==> src/rtl/wb_commit_queue_pkg.sv <==
// Shared writeback definitions: write-enable codes and default widths.
// An entry is packed as {rd, data}, with rd in the upper bits.
package wb_commit_queue_pkg;
    localparam int WB_REG_AW_DEF = 5;
    localparam int WB_DATA_W_DEF = 32;
    localparam int WB_WE_W_DEF   = 4;
    localparam logic [3:0] WB_NONE = 4'd0;
    localparam logic [3:0] WB_REG  = 4'd2;
endpackage

==> src/rtl/wb_lane_compact.sv <==
// Filters the three result lanes down to real register writes.
// Survivors are packed into consecutive outputs in age order, with lane0 first.
module wb_lane_compact
    import wb_commit_queue_pkg::*;
#(
    parameter int REG_AW = WB_REG_AW_DEF,
    parameter int DATA_W = WB_DATA_W_DEF,
    parameter int WE_W   = WB_WE_W_DEF,
    localparam int EW    = REG_AW + DATA_W
) (
    input  logic              i_fire,
    input  logic [REG_AW-1:0] i_rd0,
    input  logic [REG_AW-1:0] i_rd1,
    input  logic [REG_AW-1:0] i_rd2,
    input  logic [DATA_W-1:0] i_data0,
    input  logic [DATA_W-1:0] i_data1,
    input  logic [DATA_W-1:0] i_data2,
    input  logic [WE_W-1:0]   i_we0,
    input  logic [WE_W-1:0]   i_we1,
    input  logic [WE_W-1:0]   i_we2,
    output logic [1:0]        o_push_cnt,
    output logic [EW-1:0]     o_ent0,
    output logic [EW-1:0]     o_ent1,
    output logic [EW-1:0]     o_ent2
);
    logic [2:0]    w_keep;
    logic [EW-1:0] w_in [3];

    // A write to x0 has no architectural effect, so it never takes a slot.
    assign w_keep[0] = i_fire && (i_we0 == WE_W'(WB_REG)) && (i_rd0 != '0);
    assign w_keep[1] = i_fire && (i_we1 == WE_W'(WB_REG)) && (i_rd1 != '0);
    assign w_keep[2] = i_fire && (i_we2 == WE_W'(WB_REG)) && (i_rd2 != '0);
    assign w_in[0]   = {i_rd0, i_data0};
    assign w_in[1]   = {i_rd1, i_data1};
    assign w_in[2]   = {i_rd2, i_data2};

    always_comb begin
        o_push_cnt = 2'd0;
        o_ent0     = '0;
        o_ent1     = '0;
        o_ent2     = '0;
        for (int i = 0; i < 3; i++) begin
            if (w_keep[i]) begin
                case (o_push_cnt)
                    2'd0:    o_ent0 = w_in[i];
                    2'd1:    o_ent1 = w_in[i];
                    default: o_ent2 = w_in[i];
                endcase
                o_push_cnt = o_push_cnt + 2'd1;
            end
        end
    end
endmodule

==> src/rtl/wb_commit_queue.sv <==
// Writeback commit queue: up to three results in per cycle, up to two register writes out.
// Writes drain in program order. A pending mask marks registers whose writes are still queued.
module wb_commit_queue
    import wb_commit_queue_pkg::*;
#(
    parameter int DEPTH  = 8,
    parameter int DATA_W = WB_DATA_W_DEF,
    parameter int REG_AW = WB_REG_AW_DEF,
    parameter int WE_W   = WB_WE_W_DEF,
    localparam int PW    = $clog2(DEPTH),
    localparam int CW    = PW + 1,
    localparam int EW    = REG_AW + DATA_W
) (
    input  logic              clk,
    input  logic              rst,
    input  logic              in_valid,
    output logic              in_ready,
    input  logic [REG_AW-1:0] in_rd0,
    input  logic [REG_AW-1:0] in_rd1,
    input  logic [REG_AW-1:0] in_rd2,
    input  logic [DATA_W-1:0] in_data0,
    input  logic [DATA_W-1:0] in_data1,
    input  logic [DATA_W-1:0] in_data2,
    input  logic [WE_W-1:0]   in_we0,
    input  logic [WE_W-1:0]   in_we1,
    input  logic [WE_W-1:0]   in_we2,
    output logic [REG_AW-1:0] rd1,
    output logic [DATA_W-1:0] wb_data1,
    output logic [WE_W-1:0]   wb_we1,
    output logic [REG_AW-1:0] rd2,
    output logic [DATA_W-1:0] wb_data2,
    output logic [WE_W-1:0]   wb_we2,
    output logic [31:0]       pend_mask,
    output logic [CW-1:0]     fifo_count
);
    logic [EW-1:0] r_mem [DEPTH];
    logic [PW-1:0] r_head;
    logic [PW-1:0] r_tail;
    logic [CW-1:0] r_count;
    logic          w_fire;
    logic [1:0]    w_push_cnt;
    logic [1:0]    w_pop_cnt;
    logic [EW-1:0] w_ent [3];
    logic [EW-1:0] w_ent_a;
    logic [EW-1:0] w_ent_b;
    logic [PW-1:0] w_off;

    // Handshake: a bundle transfers when in_valid && in_ready at a rising clk edge.
    // in_ready depends on the registered count only; pops in the same cycle give no credit.
    assign in_ready   = (r_count <= CW'(DEPTH - 3));
    assign w_fire     = in_valid && in_ready;
    assign fifo_count = r_count;
    assign w_pop_cnt  = (r_count >= CW'(2)) ? 2'd2 : r_count[1:0];
    assign w_ent_a    = r_mem[r_head];
    assign w_ent_b    = r_mem[r_head + PW'(1)];

    wb_lane_compact #(.REG_AW(REG_AW), .DATA_W(DATA_W), .WE_W(WE_W)) u_compact (
        .i_fire     (w_fire),
        .i_rd0      (in_rd0),
        .i_rd1      (in_rd1),
        .i_rd2      (in_rd2),
        .i_data0    (in_data0),
        .i_data1    (in_data1),
        .i_data2    (in_data2),
        .i_we0      (in_we0),
        .i_we1      (in_we1),
        .i_we2      (in_we2),
        .o_push_cnt (w_push_cnt),
        .o_ent0     (w_ent[0]),
        .o_ent1     (w_ent[1]),
        .o_ent2     (w_ent[2])
    );

    // The younger entry goes on port 1, so the regfile's port-1 priority resolves a same-cycle WAW.
    always_comb begin
        rd1      = '0;
        wb_data1 = '0;
        wb_we1   = WE_W'(WB_NONE);
        rd2      = '0;
        wb_data2 = '0;
        wb_we2   = WE_W'(WB_NONE);
        if (r_count >= CW'(2)) begin
            {rd1, wb_data1} = w_ent_b;
            wb_we1          = WE_W'(WB_REG);
            {rd2, wb_data2} = w_ent_a;
            wb_we2          = WE_W'(WB_REG);
        end else if (r_count == CW'(1)) begin
            {rd1, wb_data1} = w_ent_a;
            wb_we1          = WE_W'(WB_REG);
        end
    end

    always_comb begin
        pend_mask = '0;
        w_off     = '0;
        for (int i = 0; i < DEPTH; i++) begin
            w_off = PW'(i) - r_head;
            if (CW'(w_off) < r_count)
                pend_mask[r_mem[i][EW-1 -: REG_AW]] = 1'b1;
        end
    end

    always_ff @(posedge clk or posedge rst) begin
        if (rst) begin
            r_head  <= '0;
            r_tail  <= '0;
            r_count <= '0;
            for (int i = 0; i < DEPTH; i++)
                r_mem[i] <= '0;
        end else begin
            for (int j = 0; j < 3; j++)
                if (2'(j) < w_push_cnt)
                    r_mem[r_tail + PW'(j)] <= w_ent[j];
            r_head  <= r_head + PW'(w_pop_cnt);
            r_tail  <= r_tail + PW'(w_push_cnt);
            r_count <= r_count + CW'(w_push_cnt) - CW'(w_pop_cnt);
        end
    end

    a_no_push_when_full: assert property (@(posedge clk) disable iff (rst)
        (w_push_cnt == 2'd0) || in_ready);
    a_count_bound: assert property (@(posedge clk) disable iff (rst)
        r_count <= CW'(DEPTH));
endmodule

==> config.mk <==
export PLATFORM = ihp-sg13g2
export DESIGN_NAME = wb_commit_queue
export DESIGN_NICKNAME = d
export VERILOG_FILES = /design/src/rtl/wb_commit_queue_pkg.sv /design/src/rtl/wb_lane_compact.sv /design/src/rtl/wb_commit_queue.sv
export SDC_FILE = /design/constraint.sdc
export NUM_CORES = 2
export LEC_CHECK = 0
export BUFFER_PORTS_ARGS = -buffer_cell sg13g2_buf_2
export CAP_MARGIN = 0
export CORE_MARGIN = 25
export CORE_UTILIZATION = 45
export CTS_BUF_LIST = sg13g2_buf_16
export DETAILED_ROUTE_END_ITERATION = 10
export PLACE_DENSITY = 0.62
export SYNTH_ARGS = -nofsm -noshare
export SYNTH_HDL_FRONTEND = slang
export SYNTH_SLANG_ARGS = --single-unit
==> constraint.sdc <==
create_clock -name clk -period 5.1 [get_ports clk]
set_input_delay 0.255 -clock clk [delete_from_list [all_inputs] [get_ports clk]]
set_output_delay 0.255 -clock clk [all_outputs]
set_load 0.005 [all_outputs]
==> results.txt <==
----------------------------------------------------
[Outcome]
  Outcome ... complete, no violations

[STA]
  Final Cycle Share ... 63.2%
  Pins over their fanout limit ... 0
  Final critical delay including setup and external delays ... 3.23 ns
  Final clock skew ... 0.00951 ns
  Number of max-slew violations in the final report ... 0
  Setup repair after global routing missed its margin ... no
  Final setup vio count ... 0
  Smallest hold slack ... 0.188 ns
  Highest Clock Rate ... 0.310 GHz
  Slew @ Worst Pin ... 1.16 ns
  Worst slew margin ... 53.6%
  Number of hold violations in the final report ... 0
  Setup Total Neg Slack ... 0 ns

[Critical path]
  Largest stage delay on the critical path ... 0.55 ns
  Type of origin of the critical path ... register
  Cells along the critical path ... a21oi_2 > nand4_1 > nor4_2 > buf_1 > nand3_1 > nand3_1 > nor2_2 > buf_1 > buf_1 > a22oi_1
  Number of buffer and inverter stages on the critical path ... 3
  Required time of the worst setup path ... 5.24 ns
  Slowest cell on crit path ... sg13g2_nand3_1
  Worst setup path class ... register to register
  Crit path max fanout ... 8
  Endpoint class of the critical path ... register
  Data arrival time at the worst-slack endpoint ... 3.37 ns
  Gate family responsible for the most delay along the worst path ... simple AND/OR/NAND/NOR gates
  Most frequent cell on the critical path ... sg13g2_buf_1

[Global route]
  Global-route wire length before repair ... 244000 um
  Initial antenna violation count ... 0
  GR Util All Layers ... 15.1%
  Pin count of the biggest net entering global routing ... 9
  Vias in the first global route ... 28000
  Sum of overflow across all layers after global routing ... 0

[Logic synthesis]
  Commonest cells in the netlist ... sg13g2_a22oi_1 (414), sg13g2_o21ai_1 (327), sg13g2_dfrbpq_1 (306)
  Cell with the most instances after synthesis ... sg13g2_a22oi_1
  Synth Area per Inst ... 14.7 um2
  Area fraction of the dominant cell type after synthesis ... 30.6%
  Synthesized instance count ... 3327
  Cell types with the largest area share after synthesis ... sg13g2_dfrbpq_1 (31%), sg13g2_mux4_1 (12%), sg13g2_a22oi_1 (9.2%), sg13g2_o21ai_1 (6.1%), sg13g2_a21oi_1 (4.9%)
  Yosys top cell by area ... sg13g2_dfrbpq_1
  Sequential fraction of the synthesis area ... 30.6%
  FF+latch count, synth ... 306
  Primary FF master, synth ... sg13g2_dfrbpq_1
  Distinct cell type count after synthesis ... 39
  Cell area after synthesis ... 49000 um2
  Count of warnings emitted by yosys ... 1

[Power and ir drop]
  Worst IR Drop VDD ... 3.21 mV
  Gate power share ... 40.1%
  Fraction of power consumed by sequential logic ... 40.8%
  Portion of total power attributed to the clock network ... 19.1%
  Leakage ... 3810 nW
  Power density of the placed cells ... 232 nW/um2
  Net Sw Power ... 3.70 mW
  Cell-internal power ... 7.96 mW
  Switching portion of total power ... 31.7%

[Clocking]
  Maximum number of buffers from clock root to sink ... 3
  Clock buffer count from CTS ... 48
  H-tree lvl count ... 3
  Clock latency at the later pin of the worst-skew pair ... 0.28 ns
  Clock root buffer ... sg13g2_buf_16
  Clock edge transition at the registers on the reported setup and hold paths ... 0.03 ns
  Count of hold buffers inserted by post-cts repair ... 0
  Sink Count ... 306
  Post-CTS setup buffer count ... 0
  Number of instances resized during post-cts repair ... 0
  Clock tree from TritonCTS ... built

[Die]
  DIE AREA ... 144000 um2
  Std-Cell Rows ... 86
  Core Region ... 107000 um2
  Overall die width ... 380 um
  Tapcell count ... 0
  Height of the die ... 380 um
  Initial cell density of the core ... 45.8%
  IO Count ... 245

[Drt]
  Detailed-routing wirelength on Metal2 ... 72100 um
  Total length of routed wires ... 174000 um
  Mean routed wirelength per cell ... 49.6 um
  DR iter-0 viols ... 3475
  Remaining antenna violation count ... 0
  # DRC ... 0
  Total iterations of the first detailed-routing run ... 6
  Total length of routed Metal4 wires ... 20800 um
  Detailed-route vias per instance ... 8.56
  Total via count in the routed design ... 30100
  Wire length on Metal3 ... 79300 um

[Cells and area]
  Area growth, synth to finish ... 2.62%
  Share of layout cells above drive strength 1 ... 9.45%
  Number of cells in the finished layout apart from fillers ... 3512
  Total number of nets in the final design ... 3638
  N_diodes ... 0
  Total of fill cells in the finished design ... 6412

[Placement]
  PortBufs ... 238
  Number of instances in the placed design ... 3462
  Sum of net half-perimeters after detailed placement ... 136000 um
  Final weighted congestion of routability-driven global placement ... 0.588

[Run]
  Max capacitance violation total ... 0

[Worst hold path]
  Worst min path class ... input port to register

----------------------------------------------------
-- through the flow --
stage	instance area, um2	total power [mW]	setup slack, ns	util (%)
2_1_floorplan	49000	8.02	2.03	-
3_3_place_gp	48000	9.25	1.98	44.9
3_5_place_dp	48000	9.33	1.92	44.9
4_1_cts	50300	11.5	1.96	47.0
5_1_grt	50300	12.0	1.69	47.0
6_report	50300	11.7	1.87	47.0
-- metal layers --
layer / global-route usage, % / part of all wire [%]
Metal3: 25.1 / 46
Metal5: 0.267 / 1.1
Metal4: 2.40 / 12
Metal2: 33.7 / 41
-- power by group through the flow --
stage | Clock (mW) | Sequential [mW] | Combinational, mW
final | 2.23 | 4.76 | 4.68
after global routing | 2.28 | 4.80 | 4.95
after CTS | 2.19 | 4.73 | 4.60
after detailed placement | 0 | 4.75 | 4.58
after global placement | 0 | 4.72 | 4.52
after floorplan | 0 | 4.50 | 3.53
-- area by class of cell --
| cell class | instances | area, um2 | area share (%) |
|---|---|---|---|
| timing repair buffer | 669 | 5290 | 10.5 |
| tie | 6 | 43.5 | 0.0866 |
| multi-input combinational | 2330 | 26900 | 53.4 |
| sequential | 306 | 15000 | 29.8 |
| inverter | 151 | 827 | 1.65 |
| clock buffer | 50 | 2270 | 4.51 |
-- placed cells by master, fill, tap and decap left out, types with 147 or more instances in the layout --
master,n
sg13g2_mux4_1,148
sg13g2_o21ai_1,327
sg13g2_and2_1,147
sg13g2_a22oi_1,414
sg13g2_a21oi_1,267
sg13g2_inv_1,148
sg13g2_nor2_1,175
sg13g2_buf_2,239
sg13g2_nand2_1,279
sg13g2_dfrbpq_1,306
sg13g2_buf_1,430
-- sequential cells by signal (all words and copies together), names as in the netlist --
| register | count |
|---|---|
| fifo_count | 4 |
| r_head | 3 |
| r_mem | 296 |
| r_tail | 3 |
-- worst paths after layout --
| path | from | depth (start not counted) | slack (ns) | to |
|---|---|---|---|---|
| hold reg to reg | r_mem[231] | 2 | 0.31 | r_mem[231] |
| setup reg to reg | fifo_count[1] | 10 | 1.87 | r_mem[128] |
| hold / removal | in_data2[5] | 3 | 0.19 | r_mem[5] |
| setup / recovery | fifo_count[1] | 10 | 1.87 | r_mem[128] |
| max in group asynchronous | rst | 7 | 3.37 | r_mem[284] |
| min in group asynchronous | rst | 2 | 0.20 | r_mem[85] |
-- cell families (layout without fill, tap and decap cells) --
family,Yosys count,after routing,share of synthesized area (%)
DFF,306,306,30.6
and+or+nand+nor,971,971,16.9
other,1,6,0.0148
AOI/OAI and AO/OA,1164,1164,24.7
buffers and inverters,690,870,14.6
muxes,186,186,12.9
xor gates and xnor gates,9,9,0.267
-- worst min-delay path, stage by stage --
cell,delay (ns)
sg13g2_buf_2,0.08
sg13g2_nand2_1,0.04
sg13g2_o21ai_1,0.05
Note: power is estimated with default switching activity, not from simulation.
